<file path="src/rtl/crossbar_rsp_return_if.sv">
// Bank-side and lane-side handshake bundle of the crossbar response return path.
// The slave modport is the crossbar's view; the master modport drives banks and lane readies.
interface crossbar_rsp_return_if #(
    parameter int NUM_LANES = 4,
    parameter int NUM_BANKS = 4,
    parameter int DATA_W    = 64,
    parameter int LANE_ID_W = 2,
    parameter int BANK_ID_W = 2
);
    logic [NUM_BANKS-1:0]           bank_rsp_valid;
    logic [NUM_BANKS*LANE_ID_W-1:0] bank_rsp_lane;
    logic [NUM_BANKS*DATA_W-1:0]    bank_rsp_data;
    logic [NUM_BANKS-1:0]           bank_rsp_ready;
    logic [NUM_LANES-1:0]           lane_rsp_valid;
    logic [NUM_LANES*DATA_W-1:0]    lane_rsp_data;
    logic [NUM_LANES*BANK_ID_W-1:0] lane_rsp_bank;
    logic [NUM_LANES-1:0]           lane_rsp_ready;

    modport slave (
        input  bank_rsp_valid, bank_rsp_lane, bank_rsp_data, lane_rsp_ready,
        output bank_rsp_ready, lane_rsp_valid, lane_rsp_data, lane_rsp_bank
    );

    modport master (
        output bank_rsp_valid, bank_rsp_lane, bank_rsp_data, lane_rsp_ready,
        input  bank_rsp_ready, lane_rsp_valid, lane_rsp_data, lane_rsp_bank
    );
endinterface

</file>
<file path="src/rtl/crossbar_rsp_return.sv">
// Routes tagged bank read responses to per-lane output registers with per-lane round-robin arbitration.
// Optional per-bank stall counters are enabled by defining XBAR_RSP_STALL_CNT_EN.
module crossbar_rsp_return #(
    parameter int NUM_LANES = 4,
    parameter int NUM_BANKS = 4,
    parameter int DATA_W    = 64,
    parameter int LANE_ID_W = (NUM_LANES > 1) ? $clog2(NUM_LANES) : 1,
    parameter int BANK_ID_W = (NUM_BANKS > 1) ? $clog2(NUM_BANKS) : 1
) (
    input  logic                  clk,
    input  logic                  reset,
    crossbar_rsp_return_if.slave  bus,
    output logic                  lane_id_err
`ifdef XBAR_RSP_STALL_CNT_EN
    ,
    output logic [NUM_BANKS*16-1:0] stall_cnt
`endif
);

    logic [LANE_ID_W-1:0] bank_lane [NUM_BANKS];
    logic [NUM_BANKS-1:0] oor;
    logic [NUM_BANKS-1:0] lane_grant [NUM_LANES];
    logic [NUM_BANKS-1:0] grant_any;
    logic                 err_q, err_d;

    for (genvar gi = 0; gi < NUM_BANKS; gi++) begin : g_bank
        assign bank_lane[gi] = bus.bank_rsp_lane[gi*LANE_ID_W +: LANE_ID_W];
        // Out-of-range tags only exist when the tag width can encode more than NUM_LANES.
        if ((1 << LANE_ID_W) > NUM_LANES) begin : g_oor
            assign oor[gi] = bus.bank_rsp_valid[gi] && (bank_lane[gi] >= LANE_ID_W'(NUM_LANES));
        end else begin : g_no_oor
            assign oor[gi] = 1'b0;
        end
    end

    for (genvar gi = 0; gi < NUM_LANES; gi++) begin : g_lane
        logic [NUM_BANKS-1:0] req;
        logic [NUM_BANKS-1:0] req_rot;
        logic [NUM_BANKS-1:0] grant_oh;
        logic                 can_load;
        logic                 grant_vld;
        logic [BANK_ID_W-1:0] grant_idx;
        logic [BANK_ID_W-1:0] ptr_q, ptr_d;
        logic [BANK_ID_W-1:0] bank_q, bank_d;
        logic [DATA_W-1:0]    data_q, data_d;
        logic                 valid_q, valid_d;

        always_comb begin
            req = '0;
            for (int b = 0; b < NUM_BANKS; b++) begin
                req[b] = bus.bank_rsp_valid[b] && (bank_lane[b] == LANE_ID_W'(gi));
            end
        end

        assign can_load = !valid_q || bus.lane_rsp_ready[gi];
        // Rotating by the pointer turns the cyclic search into a lowest-bit-first search.
        assign req_rot  = NUM_BANKS'({req, req} >> ptr_q);

        always_comb begin
            int sel;
            sel       = 0;
            grant_idx = '0;
            for (int off = NUM_BANKS - 1; off >= 0; off--) begin
                if (req_rot[off]) begin
                    sel = int'(ptr_q) + off;
                    if (sel >= NUM_BANKS) sel = sel - NUM_BANKS;
                    grant_idx = BANK_ID_W'(sel);
                end
            end
            grant_vld = (|req) && can_load && !reset;
        end

        assign grant_oh = grant_vld ? (NUM_BANKS'(1) << grant_idx) : '0;

        always_comb begin
            valid_d = valid_q;
            data_d  = data_q;
            bank_d  = bank_q;
            ptr_d   = ptr_q;
            if (grant_vld) begin
                valid_d = 1'b1;
                data_d  = bus.bank_rsp_data[int'(grant_idx)*DATA_W +: DATA_W];
                bank_d  = grant_idx;
                ptr_d   = (grant_idx == BANK_ID_W'(NUM_BANKS - 1)) ? '0 : grant_idx + BANK_ID_W'(1);
            end else if (valid_q && bus.lane_rsp_ready[gi]) begin
                valid_d = 1'b0;
            end
        end

        always_ff @(posedge clk or posedge reset) begin
            if (reset) begin
                valid_q <= 1'b0;
                data_q  <= '0;
                bank_q  <= '0;
                ptr_q   <= '0;
            end else begin
                valid_q <= valid_d;
                data_q  <= data_d;
                bank_q  <= bank_d;
                ptr_q   <= ptr_d;
            end
        end

        assign lane_grant[gi]                                  = grant_oh;
        assign bus.lane_rsp_valid[gi]                          = valid_q;
        assign bus.lane_rsp_data[gi*DATA_W +: DATA_W]          = data_q;
        assign bus.lane_rsp_bank[gi*BANK_ID_W +: BANK_ID_W]    = bank_q;
    end

    always_comb begin
        grant_any = '0;
        for (int l = 0; l < NUM_LANES; l++) begin
            grant_any = grant_any | lane_grant[l];
        end
    end

    // Out-of-range responses are accepted so the bank is never blocked by a bad tag.
    assign bus.bank_rsp_ready = reset ? '0 : (grant_any | oor);

    assign err_d = err_q | (|oor);

    always_ff @(posedge clk or posedge reset) begin
        if (reset) err_q <= 1'b0;
        else       err_q <= err_d;
    end

    assign lane_id_err = err_q;

`ifdef XBAR_RSP_STALL_CNT_EN
    for (genvar gi = 0; gi < NUM_BANKS; gi++) begin : g_stall
        logic [15:0] cnt_q, cnt_d;

        always_comb begin
            cnt_d = cnt_q;
            if (bus.bank_rsp_valid[gi] && !bus.bank_rsp_ready[gi] && (cnt_q != 16'hFFFF)) begin
                cnt_d = cnt_q + 16'd1;
            end
        end

        always_ff @(posedge clk or posedge reset) begin
            if (reset) cnt_q <= '0;
            else       cnt_q <= cnt_d;
        end

        assign stall_cnt[gi*16 +: 16] = cnt_q;
    end
`endif

endmodule
</file>
<file path="src/flat_wrapper.sv">
// flat-port wrapper written by rule: the top's interface ports become plain ports
module crossbar_rsp_return_flat 
#(
    parameter int NUM_LANES = 4,
    parameter int NUM_BANKS = 4,
    parameter int DATA_W    = 64,
    parameter int LANE_ID_W = (NUM_LANES > 1) ? $clog2(NUM_LANES) : 1,
    parameter int BANK_ID_W = (NUM_BANKS > 1) ? $clog2(NUM_BANKS) : 1
)
  (clk, reset, lane_id_err, bus_bank_rsp_valid, bus_bank_rsp_lane, bus_bank_rsp_data, bus_lane_rsp_ready, bus_bank_rsp_ready, bus_lane_rsp_valid, bus_lane_rsp_data, bus_lane_rsp_bank);
  crossbar_rsp_return_if #(.NUM_LANES(NUM_LANES), .NUM_BANKS(NUM_BANKS), .DATA_W(DATA_W), .LANE_ID_W(LANE_ID_W), .BANK_ID_W(BANK_ID_W)) bus_i ();
  input  logic clk;
  input  logic reset;
  output logic lane_id_err;
  input wire logic [$bits(bus_i.bank_rsp_valid)-1:0] bus_bank_rsp_valid;
  input wire logic [$bits(bus_i.bank_rsp_lane)-1:0] bus_bank_rsp_lane;
  input wire logic [$bits(bus_i.bank_rsp_data)-1:0] bus_bank_rsp_data;
  input wire logic [$bits(bus_i.lane_rsp_ready)-1:0] bus_lane_rsp_ready;
  output wire logic [$bits(bus_i.bank_rsp_ready)-1:0] bus_bank_rsp_ready;
  output wire logic [$bits(bus_i.lane_rsp_valid)-1:0] bus_lane_rsp_valid;
  output wire logic [$bits(bus_i.lane_rsp_data)-1:0] bus_lane_rsp_data;
  output wire logic [$bits(bus_i.lane_rsp_bank)-1:0] bus_lane_rsp_bank;
  assign bus_i.bank_rsp_valid = bus_bank_rsp_valid;
  assign bus_i.bank_rsp_lane = bus_bank_rsp_lane;
  assign bus_i.bank_rsp_data = bus_bank_rsp_data;
  assign bus_i.lane_rsp_ready = bus_lane_rsp_ready;
  assign bus_bank_rsp_ready = bus_i.bank_rsp_ready;
  assign bus_lane_rsp_valid = bus_i.lane_rsp_valid;
  assign bus_lane_rsp_data = bus_i.lane_rsp_data;
  assign bus_lane_rsp_bank = bus_i.lane_rsp_bank;
  crossbar_rsp_return #(.NUM_LANES(NUM_LANES), .NUM_BANKS(NUM_BANKS), .DATA_W(DATA_W), .LANE_ID_W(LANE_ID_W), .BANK_ID_W(BANK_ID_W)) u_core (.clk(clk), .reset(reset), .bus(bus_i), .lane_id_err(lane_id_err));
endmodule
</file>
<file path="config.mk">
export PLATFORM = ihp-sg13g2
export DESIGN_NAME = crossbar_rsp_return_flat
export DESIGN_NICKNAME = d
export VERILOG_FILES = /design/src/rtl/crossbar_rsp_return_if.sv /design/src/rtl/crossbar_rsp_return.sv /design/src/flat_wrapper.sv
export SDC_FILE = /design/constraint.sdc
export NUM_CORES = 1
export LEC_CHECK = 0
export CORE_UTILIZATION = 40
export DETAILED_ROUTE_END_ITERATION = 8
export DONT_BUFFER_PORTS = 1
export PLACE_DENSITY = 0.64
export SYNTH_ARGS = -nofsm -noshare
export SYNTH_HDL_FRONTEND = slang
export SYNTH_SLANG_ARGS = --single-unit
</file>
<file path="constraint.sdc">
create_clock -name clk -period 13.3 [get_ports clk]
set_clock_uncertainty 0.15 [all_clocks]
set_input_delay 0 -clock clk [delete_from_list [all_inputs] [get_ports clk]]
set_output_delay 0 -clock clk [all_outputs]
set_load 0.05 [all_outputs]
</file>
* Word-level counts from Yosys, hierarchy flattened
Index checks and enable logic that the tools add are counted.
** Storage, ports and cells
- Bits in registers :: 276
- Bits of input ports :: 274
- Output and inout bits :: 273
** Cells by class
- $add $sub $neg :: 32
- $lt $le $gt $ge :: 16
- Equal/unequal tests :: 16
- Shifts and indexed selects :: 12
- Mux-type cells :: 49
- Bitwise gates (word level) :: 3
- Reduce and logical (&&, ||, !) cells :: 49
** Operators with widths (number)
- $shiftx 256x9->64 :: 4
- $mux 2 :: 36
- $ge 3x3->1 const B :: 12
- $shr 8x2->4 :: 4
- $sub 2x1->2 const B :: 16
- $logic_and 1x1->1 :: 28
- $add 2x2->3 const B :: 8
- $eq 2x2->1 const B :: 12
- $mux 4 :: 5
- $reduce_or 4->1 :: 4
- $shl 1x2->4 const A :: 4
- $add 2x1->3 const B :: 4
- $ge 2x3->1 const B :: 4
- $or 4x4->4 :: 3
- $add 2x1->2 const B :: 4
- $eq 2x1->1 const B :: 4
- $logic_not 2->1 :: 4
- $mux 1 :: 8
- $reduce_bool 2->1 :: 4
- $logic_not 1->1 :: 5
- $logic_or 1x1->1 :: 4

* Logic depth before layout (Yosys ltp)
Gate-level depths: netlist of the first run.
- Word-level depth :: 13
- Depth in mapped cells :: 13
- Gate-level depth less buffers :: 7

* Worst setup path after synthesis of the first run
OpenSTA, ideal clock, no wires.
- Path kind :: input -> register
- Start :: in reset
- End :: reg u_core.g_lane[0].data_q[11]
- Setup time :: 0.119 ns
- Data arrival time :: 5.293 ns
- Required time :: 13.031 ns
- Path slack :: 7.738 ns
- Stages on the path :: 12
- Path buffers :: 6
- Cells stage by stage :: buf_4 inv_1 and2_1 buf_2 buf_2 and2_1 buf_8 and2_1 buf_4 buf_4 nand2_1 nand3_1
** Between the ends
- Word-level cells in the longest chain between the ends :: 2
** Ends and longest elaborated chain
- start, declared :: line flat_wrapper.sv:13 : input logic reset;
- $logic_not 1->1 :: line crossbar_rsp_return.sv:70 : grant_vld = (|req) && can_load && !reset;
- $logic_and 1x1->1 :: line crossbar_rsp_return.sv:70
- end signal, assigned :: line crossbar_rsp_return.sv:98 : data_q <= data_d;
- end, declared :: line crossbar_rsp_return.sv:45 : logic [DATA_W-1:0] data_q, data_d;
No other way between the ends.
A chain may end at the register's enable or synchronous reset.

* Worst setup path in the final report of the first run
- Start :: reg u_core.g_lane[2].ptr_q[1]
- End :: reg u_core.g_lane[2].data_q[32]
** Between the ends
- Word-level cells in the longest chain between the ends :: 8
** Ends and longest elaborated chain
- start, declared :: line crossbar_rsp_return.sv:43 : logic [BANK_ID_W-1:0] ptr_q, ptr_d;
- start signal, assigned :: line crossbar_rsp_return.sv:100 : ptr_q <= ptr_d;
- $add 2x2->3 :: line crossbar_rsp_return.sv:65 : sel = int'(ptr_q) + off;
- $ge 3x3->1 / $sub 2x1->2 (equally long branches) :: line crossbar_rsp_return.sv:66 : if (sel >= NUM_BANKS) sel = sel - NUM_BANKS;
- $mux 2 :: line crossbar_rsp_return.sv:66
- $mux 2 (3 in a row) :: line crossbar_rsp_return.sv:64 : if (req_rot[off]) begin
- $mux 2 (*) :: line crossbar_rsp_return.sv:64
- $shiftx 256x9->64 (*) :: line crossbar_rsp_return.sv:82 : data_d = bus.bank_rsp_data[int'(grant_idx)*DATA_W +: DATA_W];
- end signal, assigned :: line crossbar_rsp_return.sv:98
- end, declared :: line crossbar_rsp_return.sv:45
Mark *: on every way between the ends. The rest lies on a longest branch, timed or not.

==> results by group, run 1 <==
Outcome
  • Status: complete, no violations

Power
  • Power per cell area: between 70 and 80 nW/um2
  • Pleak: about 2800 nW
  • Max IR drop VDD: 0.00103 V

Drt
  • Drt pass-1 iters: 6
  • Routed vias/inst: approximately 8.1
  • Routed Wire Length: approximately 140 mm
  • Total number of vias: ~22000
  • DRT antenna net count: 0
  • Wire per inst: around 51 um
  • Remaining DRCs: 0
  • DR iter-0 viols: about 2800

Placed design
  • HPWL after DPL: 94.7 mm
  • RePlAce Congestion: 0.628
  • Port bufs: 0
  • DP Area: 32100 um2
  • Setup WS pre-CTS: about 10 ns

Floorplanning
  • Die W: between 300 and 400 um
  • Initial Util: between 40% and 50%
  • Tap Cells: 0
  • FP Rows: 75
  • IO Pins: approximately 550
  • Die extent in y: around 320 um
  • Die area: ~100000 um2
  • Floorplan core area: slightly above 80000 um2

Yosys
  • Avg Cell Area, Syn: about 16 um2
  • Syn nets: ~2400
  • Main synth FF type: dfrbpq_1
  • Commonest cells in the netlist: nand2_1 (381), dfrbpq_1 (276), mux2_1 (221)
  • Xor/xnor share of the synthesized area: 0%
  • Register area share after synthesis: about two fifths
  • Mapped Cells: between 2000 and 2500
  • Leading area contributor after synthesis: dfrbpq_1
  • Synth warn: 1
  • Most common cell in the netlist: nand2_1
  • Synth top area cells: dfrbpq_1 (41%), mux2_1 (12%), a221oi_1 (9.0%)
  • Proportion of netlist area held by the largest area contributor: about two fifths
  • Multiplexer area fraction after synthesis: roughly 12%
  • Post-synthesis compound-gate area fraction: 22.4%
  • Post-synth cell types: 33
  • Mapped cell area: 33100 um2
  • Yosys reg bits: roughly 280
  • Largest family of logic cells by synthesized area: compound AO/OA/AOI/OAI gates
  • Simple-Gate Fraction of Synth Area: between 10% and 20%

Timing
  • Crit path time final: about 3.5 ns
  • Final setup fails: 0
  • Final Cycle Share: between 20% and 30%
  • Slew HR: a little over two fifths
  • Fmax: between 0.2 and 0.3 GHz
  • RSZ-0062 raised after global routing: false
  • Setup TNS: 0 ns
  • Pins Over Slew Limit: 0
  • Max-fanout violation count: 0
  • PnR worst setup slack: slightly below 10 ns
  • Hold Fails Final Rpt: 0
  • Worst slew pin tran: between 1 and 1.5 ns

Finish
  • Cell area after layout: roughly 43000 um2
  • Share of cells above drive strength 1: between 2 and 2.5%
  • Antenna cells: 0
  • Syn-to-layout area delta: 29.4%
  • Nets: 2958

Global route
  • First-pass GRT wire length: between 150 and 200 mm
  • Vias in the first global route: approximately 19000
  • Gr ovfl total: 0
  • Pin count of the biggest net entering global routing: 9
  • GRT Metal3 Usage: about a quarter
  • Metal4 GRT Util: under 10%
  • Initial antenna violation count: 0
  • Metal2 Use GR: 36.1%
  • Overall Global Routing Usage: 15.9%
  • GRT busiest layer: Metal2

Worst setup path
  • Slowest stage delay, CP: roughly 0.73 ns
  • Critical Path Most Common Cell: buf_1
  • CP delay by family, top: buffers and inverters
  • Crit path buf inv count: 6
  • Startpoint types: register
  • CP endpoint kind: register
  • Setup Crit Path Kind: register to register
  • Crit path cell chain: inv_2, nand2b_1, a21oi_1, nor3_1, buf_1, buf_1, buf_1, a221oi_1, dlygate4sd3_1, a22oi_1, dlygate4sd3_1
  • Critical Path RT: 13.31 ns
  • CP max FO: 8
  • CP Data Arrival Time: 3.55 ns
  • Slowest CP cell: nor3_1

Clock network
  • Clock Sinks: between 200 and 300
  • CTS tree: built
  • CTS clock-pin slew for the worst setup and hold paths: around 0.030 ns
  • Clock buffer depth: 3
  • Root Driver: buf_16
  • Num CTS Buffers: between 40 and 50
  • Skew-Pair Late Insertion Delay: 0.28 ns
  • # H-tree levels: 3

Job
  • MaxCap Viol Count: 0

Min path
  • HP Class: input pin to register
-- cell type report --
class | count | area (um2)
fill | 4283 | 38500
multi-input combinational | 1423 | 15800
sequential | 276 | 13500
timing repair buffer | 791 | 10500
clock buffer | 49 | 2220
inverter | 147 | 807
clock inverter | 1 | 10.9
tie | 1 | 7.26
-- where the power goes --
part           total [W]  internal (W)  switching, W
clock           0.000828      0.000537      0.000289
sequential       0.00185       0.00138      0.000476
combinational   0.000628      0.000343      0.000284
total            0.00331       0.00226       0.00105
-- cell usage in the layout (no fill, tap or decap), types with 40 or more instances in the layout --
cell type	instances
inv_1	143
o21ai_1	128
nand2_1	381
buf_16	49
a21oi_1	64
mux2_1	221
buf_1	267
dlygate4sd3_1	524
a221oi_1	205
dfrbpq_1	276
a22oi_1	207
nor2_1	70
nand3_1	40
-- through the flow --
stage               cells  hold slack [ns]  power (W)  util [%]
floorplan            2098          -0.0369    0.00209         -
global placement     2114          -0.0308    0.00221      39.4
detailed placement   2114          -0.0303    0.00222      39.4
CTS                  2598           -0.262    0.00322      50.9
global route         2688           0.0223    0.00338      52.7
finish               2688           0.0643    0.00331      52.7
-- logic make-up (layout without fill, tap and decap cells) --
| kind of cell | count (synthesis) | after routing |
|---|---|---|
| mux | 221 | 221 |
| flops | 276 | 276 |
| simple gates | 563 | 563 |
| compound gates | 639 | 639 |
| buf+inv | 398 | 988 |
| other cells | 1 | 1 |
-- per-layer routing --
layer	wire (um)	part of all wire [%]
Metal5	1590	1.2
Metal4	19300	14
Metal3	61000	44
Metal2	55500	40
-- worst reg2reg max path: stages (launching register included) --
cell,delay [ns]
dfrbpq_1,0.25
inv_2,0.10
nand2b_1,0.07
a21oi_1,0.07
nor3_1,0.73
buf_1,0.39
buf_1,0.30
buf_1,0.29
a221oi_1,0.14
dlygate4sd3_1,0.44
a22oi_1,0.10
dlygate4sd3_1,0.40
-- timing repair --
item | CTS | global route
hold buffers | 434 | 90
gates resized for setup | 0 | 0
setup buffers | 0 | 0
hold endpoints to repair | 265 | 66
-- sequential cells by signal, summed over array words and instances (netlist names) --
register,flops
u_core.g_lane.valid_q,4
u_core.g_lane.ptr_q,8
u_core.g_lane.data_q,256
u_core.g_lane.bank_q,8
-- final timing paths --
| path | startpoint | depth (start not counted) | to | slack (ns) |
|---|---|---|---|---|
| min in group asynchronous | reset | 3 | u_core.g_lane[3].valid_q | 0.54 |
| hold / removal | bus_bank_rsp_data[45] | 3 | u_core.g_lane[3].data_q[45] | 0.06 |
| hold reg to reg | u_core.g_lane[1].ptr_q[1] | 2 | u_core.g_lane[1].ptr_q[1] | 0.21 |
| max in group asynchronous | reset | 9 | u_core.g_lane[3].data_q[29] | 10.75 |
| setup reg to reg | u_core.g_lane[2].ptr_q[1] | 11 | u_core.g_lane[2].data_q[32] | 9.75 |
| setup / recovery | u_core.g_lane[2].ptr_q[1] | 11 | u_core.g_lane[2].data_q[32] | 9.75 |
No activity file was read; power rests on OpenSTA's default activity.
==> inputs of run 2 (changes only) <==
Settings changed: PLACE_DENSITY 0.64 to 0.67.
Clock period 13.3 ns to 3.1 ns, I/O delays scaled along.
==> results by group, run 2 (synthesis gave the netlist of run 1 again) <==
Outcome
  • Status: complete, no violations

Timing
  • Crit path time final: 2.89 ns (-0.654 ns)
  • Pins Over Slew Limit: 0 (unchanged)
  • Worst slew pin tran: 0.873 ns (-0.561 ns)
  • Setup TNS: 0 ns (unchanged)
  • Final setup fails: 0 (unchanged)
  • RSZ-0062 raised after global routing: false
  • Final Cycle Share: 93.4% (+67 points)
  • Slew HR: 65.2% (+22 points)
  • Fmax: 0.345 GHz (+23%)
  • Hold Fails Final Rpt: 0 (unchanged)
  • Max-fanout violation count: 0 (unchanged)

Clock network
  • # Post-CTS Setup Buffers: 0 (unchanged)
  • # H-tree levels: 3 (unchanged)
  • Skew-Pair Late Insertion Delay: 0.28 ns (about the same)
  • CTS tree: built
  • Num CTS Buffers: 44 (unchanged)
  • Hold_buf cts: 443 (+2.1%)
  • CTS clock-pin slew for the worst setup and hold paths: 0.03 ns (about the same)
  • Clock Sinks: 276 (unchanged)
  • Clock buffer depth: 3 (unchanged)
  • Root Driver: buf_16
  • CTS resizes: 0 (unchanged)

Floorplanning
  • Floorplan core area: 81400 um2 (unchanged)
  • FP Rows: 75 (unchanged)
  • Die area: 104000 um2 (unchanged)
  • IO Pins: 547 (unchanged)
  • Die W: 323 um (unchanged)
  • Die extent in y: 323 um (unchanged)
  • Tap Cells: 0 (unchanged)
  • Initial Util: 40.7% (unchanged)

Power
  • Max IR drop VDD: 0.00608 V (+490%)
  • Power per cell area: 328 nW/um2 (+320%)
  • Pleak: 2790 nW (-0.38%)

Global route
  • Gr ovfl total: 0 (unchanged)
  • Pin count of the biggest net entering global routing: 9 (unchanged)
  • First-pass GRT wire length: 183 mm (+0.58%)
  • Overall Global Routing Usage: 16.0% (about the same)
  • Vias in the first global route: 19900 (+2.6%)
  • Initial antenna violation count: 0 (unchanged)

Drt
  • Drt pass-1 iters: 6 (unchanged)
  • Routed vias/inst: 8.05 (-0.67%)
  • DRT antenna net count: 0 (unchanged)
  • Remaining DRCs: 0 (unchanged)
  • DR iter-0 viols: 3083 (+10%)
  • Wire per inst: 49.9 um (-2.5%)
  • Routed Wire Length: 136 mm (-1.1%)
  • Total number of vias: 21900 (+0.74%)

Worst setup path
  • Slowest stage delay, CP: 0.43 ns (-0.30 ns)
  • CP Data Arrival Time: 2.89 ns (-0.66 ns)
  • Startpoint types: register
  • Critical Path Most Common Cell: buf_1
  • CP endpoint kind: register
  • Critical Path RT: 3.10 ns (-10.21 ns)
  • Setup Crit Path Kind: register to register
  • CP max FO: 8 (unchanged)
  • Crit path cell chain: inv_2, nand2_1, nand2_1, a22oi_1, nor2_1, buf_1, buf_1, buf_1, a221oi_1, dlygate4sd3_1, a22oi_1, dlygate4sd3_1
  • Slowest CP cell: dlygate4sd3_1

Finish
  • Post-Route Utilization: 53.1% (+0.45 points)
  • Syn-to-layout area delta: 30.6%
  • Commonest non-fill, non-tap cells in the layout: dlygate4sd3_1 (519), nand2_1 (381), buf_1 (281)
  • Antenna cells: 0 (unchanged)
  • Nets: 2996 (+1.3%)
  • Share of cells above drive strength 1: 3.37% (+1.1 points)
  • Biggest regs: u_core.g_lane.data_q (256), u_core.g_lane.bank_q (8), u_core.g_lane.ptr_q (8)
  • Commonest non-fill, non-tap cell in the layout: dlygate4sd3_1
  • Max reg flops: 256 (unchanged)
  • Reg with most FFs: u_core.g_lane.data_q

Placed design
  • RePlAce Congestion: 0.633 (+0.80%)
  • HPWL after DPL: 97.0 mm (+2.4%)
  • Port bufs: 0 (unchanged)

Min path
  • HP Class: input pin to register

Job
  • MaxCap Viol Count: 0 (unchanged)
[run 2: cell types whose count changed in the layout (fill, tap and decap cells not counted), sizes merged]
cell / previous run / this run
dlygate4sd3: 524 / 519
buf: 316 / 359
[run 2: final cells by class]
cell class              instances  area [um2]
fillers                      4243       38100
clock inverters                 1        10.9
repair buffers                829       10900
clock buffers                  49        2220
multi-input cells            1423       15800
inverters                     147         813
flip-flops and latches        276       13500
tie cells                       1        7.26
[run 2: per-stage QoR]
stage	instance area [um2]	setup slack, ns	cells	hold slack (ns)	total power [W]
after floorplan	33100	0.735	2098	-0.0369	0.00887
after global placement	32500	0.891	2157	-0.0310	0.00948
after detailed placement	32500	0.884	2157	-0.0265	0.00953
after CTS	42000	0.344	2650	-0.261	0.0139
after global routing	43200	0.101	2726	0.0380	0.0145
final	43200	0.205	2726	0.0758	0.0142
[run 2: final timing paths]
kind,slack [ns],depth (start not counted),to,start
setup reg to reg,0.21,12,u_core.g_lane[2].data_q[37],u_core.g_lane[2].ptr_q[1]
min in group asynchronous,0.30,2,u_core.g_lane[0].ptr_q[0],reset
hold / removal,0.08,3,u_core.g_lane[3].data_q[30],bus_bank_rsp_data[30]
hold reg to reg,0.22,2,u_core.g_lane[1].ptr_q[1],u_core.g_lane[1].ptr_q[1]
max in group asynchronous,0.83,9,u_core.g_lane[0].data_q[33],reset
setup / recovery,0.21,12,u_core.g_lane[2].data_q[37],u_core.g_lane[2].ptr_q[1]
[run 2: critical path: cells and delay by family (launching register included)]
family / cells / cell delay, ns
AO/OA/AOI/OAI: 3 / 0.35
buffers and inverters: 6 / 1.72
flip-flops: 1 / 0.23
AND/OR/NAND/NOR: 3 / 0.32
[run 2: where the power goes]
| group | switching, W | total, W | internal (W) |
|---|---|---|---|
| Clock | 0.00122 | 0.00353 | 0.00230 |
| Combinational | 0.00121 | 0.00270 | 0.00150 |
| Sequential | 0.00204 | 0.00794 | 0.00591 |
| Total | 0.00446 | 0.0142 | 0.00970 |
[run 2: metal layers]
metal	vias to the layer above	routed length (um)	global-route usage [%]
Metal1	9053	-	-
Metal3	2371	61000	26.1
Metal4	129	19300	2.74
Metal2	10400	54200	35.7
Metal5	-	1390	0.243
==> inputs of run 3 (changes only) <==
--- a/constraint.sdc
+++ b/constraint.sdc
@@ -3,3 +3,3 @@
 set_input_delay 0 -clock clk [delete_from_list [all_inputs] [get_ports clk]]
 set_output_delay 0 -clock clk [all_outputs]
-set_load 0.05 [all_outputs]
+set_load 0.005 [all_outputs]
==> results by group, run 3 (synthesis gave the netlist of run 1 again) <==
Floorplanning
  • Tap Cells: 0 (unchanged)
  • Die extent in y: 323 um (unchanged)
  • FP Rows: 75 (unchanged)
  • Die W: 323 um (unchanged)
  • IO Pins: 547 (unchanged)
  • Floorplan core area: 81400 um2 (unchanged)
  • Initial Util: 40.7% (unchanged)
  • Die area: 104000 um2 (unchanged)

Timing
  • Fmax: 0.342 GHz (-1.0%)
  • Hold Fails Final Rpt: 0 (unchanged)
  • Final Cycle Share: 94.4% (+0.99 points)
  • Max-fanout violation count: 0 (unchanged)
  • Slew HR: 61.6% (-3.6 points)
  • Final setup fails: 0 (unchanged)
  • Crit path time final: 2.93 ns (+0.0307 ns)
  • Setup TNS: 0 ns (unchanged)
  • Worst slew pin tran: 0.963 ns (+0.0903 ns)
  • Pins Over Slew Limit: 0 (unchanged)
  • PnR worst setup slack: 0.174 ns (-0.0307 ns)
  • RSZ-0062 raised after global routing: false

Placed design
  • HPWL after DPL: 96.6 mm (-0.44%)
  • DP Area: 32400 um2 (-0.40%)
  • Setup WS pre-CTS: 0.929 ns (+0.0447 ns)
  • RePlAce Congestion: 0.638 (+0.69%)
  • Port bufs: 0 (unchanged)

Global route
  • Initial antenna violation count: 0 (unchanged)
  • First-pass GRT wire length: 185 mm (+1.6%)
  • Overall Global Routing Usage: 16.3% (+0.32 points)
  • Gr ovfl total: 0 (unchanged)
  • Vias in the first global route: 20000 (+0.41%)
  • Pin count of the biggest net entering global routing: 9 (unchanged)

Worst setup path
  • Reg-to-reg startpoint: u_core.g_lane[2].ptr_q[1]
  • Slowest CP cell: dlygate4sd3_1
  • CP delay by family, top: buffers and inverters
  • Slowest stage delay, CP: 0.41 ns (-0.02 ns)
  • Setup Crit Path Kind: register to register
  • Critical Path RT: 3.10 ns (about the same)
  • CP max FO: 8 (unchanged)
  • Crit path cell chain: inv_2, nand2b_1, a21oi_1, nor3_1, buf_1, buf_1, buf_1, a221oi_1, dlygate4sd3_1, a22oi_1, dlygate4sd3_1
  • CP endpoint kind: register
  • R2R Setup Slk: 0.17 ns (-0.03 ns)
  • CP Data Arrival Time: 2.92 ns (+0.03 ns)
  • Critical Path Most Common Cell: buf_1
  • Worst setup startpoint: u_core.g_lane[2].ptr_q[1]
  • Crit path buf inv count: 6 (unchanged)
  • Crit path to: u_core.g_lane[2].data_q[37]
  • Startpoint types: register
  • Crit Reg-Reg Endpoint: u_core.g_lane[2].data_q[37]
  • CP Depth: 11 (-1)
  • Worst r2r path cells: 11 (-1)

Finish
  • Post-Route Utilization: 53.0% (-0.10 points)
  • Biggest regs: u_core.g_lane.data_q (256), u_core.g_lane.bank_q (8), u_core.g_lane.ptr_q (8)
  • Syn-to-layout area delta: 30.3%
  • Commonest non-fill, non-tap cell in the layout: dlygate4sd3_1
  • Reg with most FFs: u_core.g_lane.data_q
  • Commonest non-fill, non-tap cells in the layout: dlygate4sd3_1 (522), nand2_1 (381), buf_1 (277)
  • Share of cells above drive strength 1: 3.27% (-0.11 points)
  • Nets: 2992 (-0.13%)
  • Cell area after layout: 43100 um2 (-0.19%)
  • Max reg flops: 256 (unchanged)
  • Antenna cells: 0 (unchanged)
  • Fill count: 4274 (+0.73%)

Power
  • Combinational fraction of design power: 21.2% (+2.1 points)
  • Pleak: 2790 nW (about the same)
  • Sw Share: 24.5% (-7.0 points)
  • Clock power share: 27.6% (+2.7 points)
  • Sequential power share: 51.2% (-4.8 points)
  • Cell internal pwr: 0.00969 W (-0.18%)
  • Max IR drop VDD: 0.00414 V (-32%)
  • Power per cell area: 297 nW/um2 (-9.3%)
  • P_sw: 0.00314 W (-30%)

Clock network
  • # Post-CTS Setup Buffers: 0 (unchanged)
  • Num CTS Buffers: 44 (unchanged)
  • Hold_buf cts: 441 (-0.45%)
  • Clock Sinks: 276 (unchanged)
  • Root Driver: buf_16
  • CTS tree: built
  • Clock buffer depth: 3 (unchanged)
  • CTS clock-pin slew for the worst setup and hold paths: 0.03 ns (about the same)
  • # H-tree levels: 3 (unchanged)
  • CTS resizes: 0 (unchanged)
  • Skew-Pair Late Insertion Delay: 0.28 ns (about the same)

Drt
  • DR iter-0 viols: 2782 (-9.8%)
  • Routed vias/inst: 8.25 (+2.5%)
  • Routed Wire Length: 139 mm (+2.6%)
  • Remaining DRCs: 0 (unchanged)
  • Wire per inst: 51.2 um (+2.8%)
  • Drt pass-1 iters: 5 (-1)
  • Post-route Metal2 wirelength: 55.4 mm (+2.3%)
  • Metal3 wire length: 62.5 mm (+2.4%)
  • Metal4 Wirelength: 19.7 mm (+1.8%)
  • DRT antenna net count: 0 (unchanged)
  • Total number of vias: 22500 (+2.3%)

Job
  • MaxCap Viol Count: 0 (unchanged)

Min path
  • HP Class: input pin to register
  • Worst hold path startpoint: bus_bank_rsp_data[62]

Outcome
  • Status: complete, no violations
[run 3: cell count changes in the layout (fill, tap and decap cells not counted)]
cell	before	now
dlygate4sd3_1	519	522
buf_1	281	277
buf_4	4	1
buf_2	21	25
buf_8	4	0
[run 3: per-layer routing]
metal / global-route usage, % / part of all wire, %
Metal5: 0.166 / 1.3
Metal4: 2.98 / 14
Metal3: 26.8 / 45
Metal2: 36.3 / 40
[run 3: per-stage QoR]
step / total power, W / cells / hold slack (ns)
final: 0.0128 / 2722 / 0.0656
after global routing: 0.0131 / 2722 / 0.0351
after CTS: 0.0124 / 2641 / -0.258
after detailed placement: 0.00811 / 2150 / -0.0298
after global placement: 0.00806 / 2150 / -0.0330
after floorplan: 0.00746 / 2098 / -0.0369
[run 3: layout make-up]
cell class	instances	area, um2	share of cell area [%]
Clock inverter	1	10.9	0.0252
Inverter	147	813	1.88
Clock buffer	49	2220	5.15
Timing Repair Buffer	825	10800	25.0
Sequential cell	276	13500	31.3
Tie cell	1	7.26	0.0168
Multi-Input combinational cell	1423	15800	36.6
[run 3: worst register-to-register path, delay by kind of cell, from the launching register on]
kind | cells | stage delay (ns)
compound gates | 3 | 0.27
buf+inv | 6 | 1.72
flops | 1 | 0.25
simple gates | 2 | 0.40
[run 3: power by group through the flow]
stage / Combinational, W / Clock [W] / Sequential (W)
2_1_floorplan: 0.00127 / 0 / 0.00619
3_3_place_gp: 0.00150 / 0 / 0.00657
3_5_place_dp: 0.00155 / 0 / 0.00656
4_1_cts: 0.00241 / 0.00348 / 0.00654
5_1_grt: 0.00287 / 0.00363 / 0.00662
6_report: 0.00272 / 0.00355 / 0.00656
[run 3: how the worst min path moves through the flow]
| stage | end | slack, ns | depth (start not counted) |
|---|---|---|---|
| after floorplan | u_core.g_lane[3].data_q[11] | -0.04 | 2 |
| after global placement | u_core.g_lane[3].data_q[13] | -0.03 | 2 |
| after detailed placement | u_core.g_lane[3].data_q[3] | -0.03 | 2 |
| after CTS | u_core.g_lane[2].data_q[20] | -0.26 | 2 |
| after global routing | u_core.g_lane[3].valid_q | 0.04 | 4 |
| final | u_core.g_lane[3].data_q[62] | 0.07 | 3 |
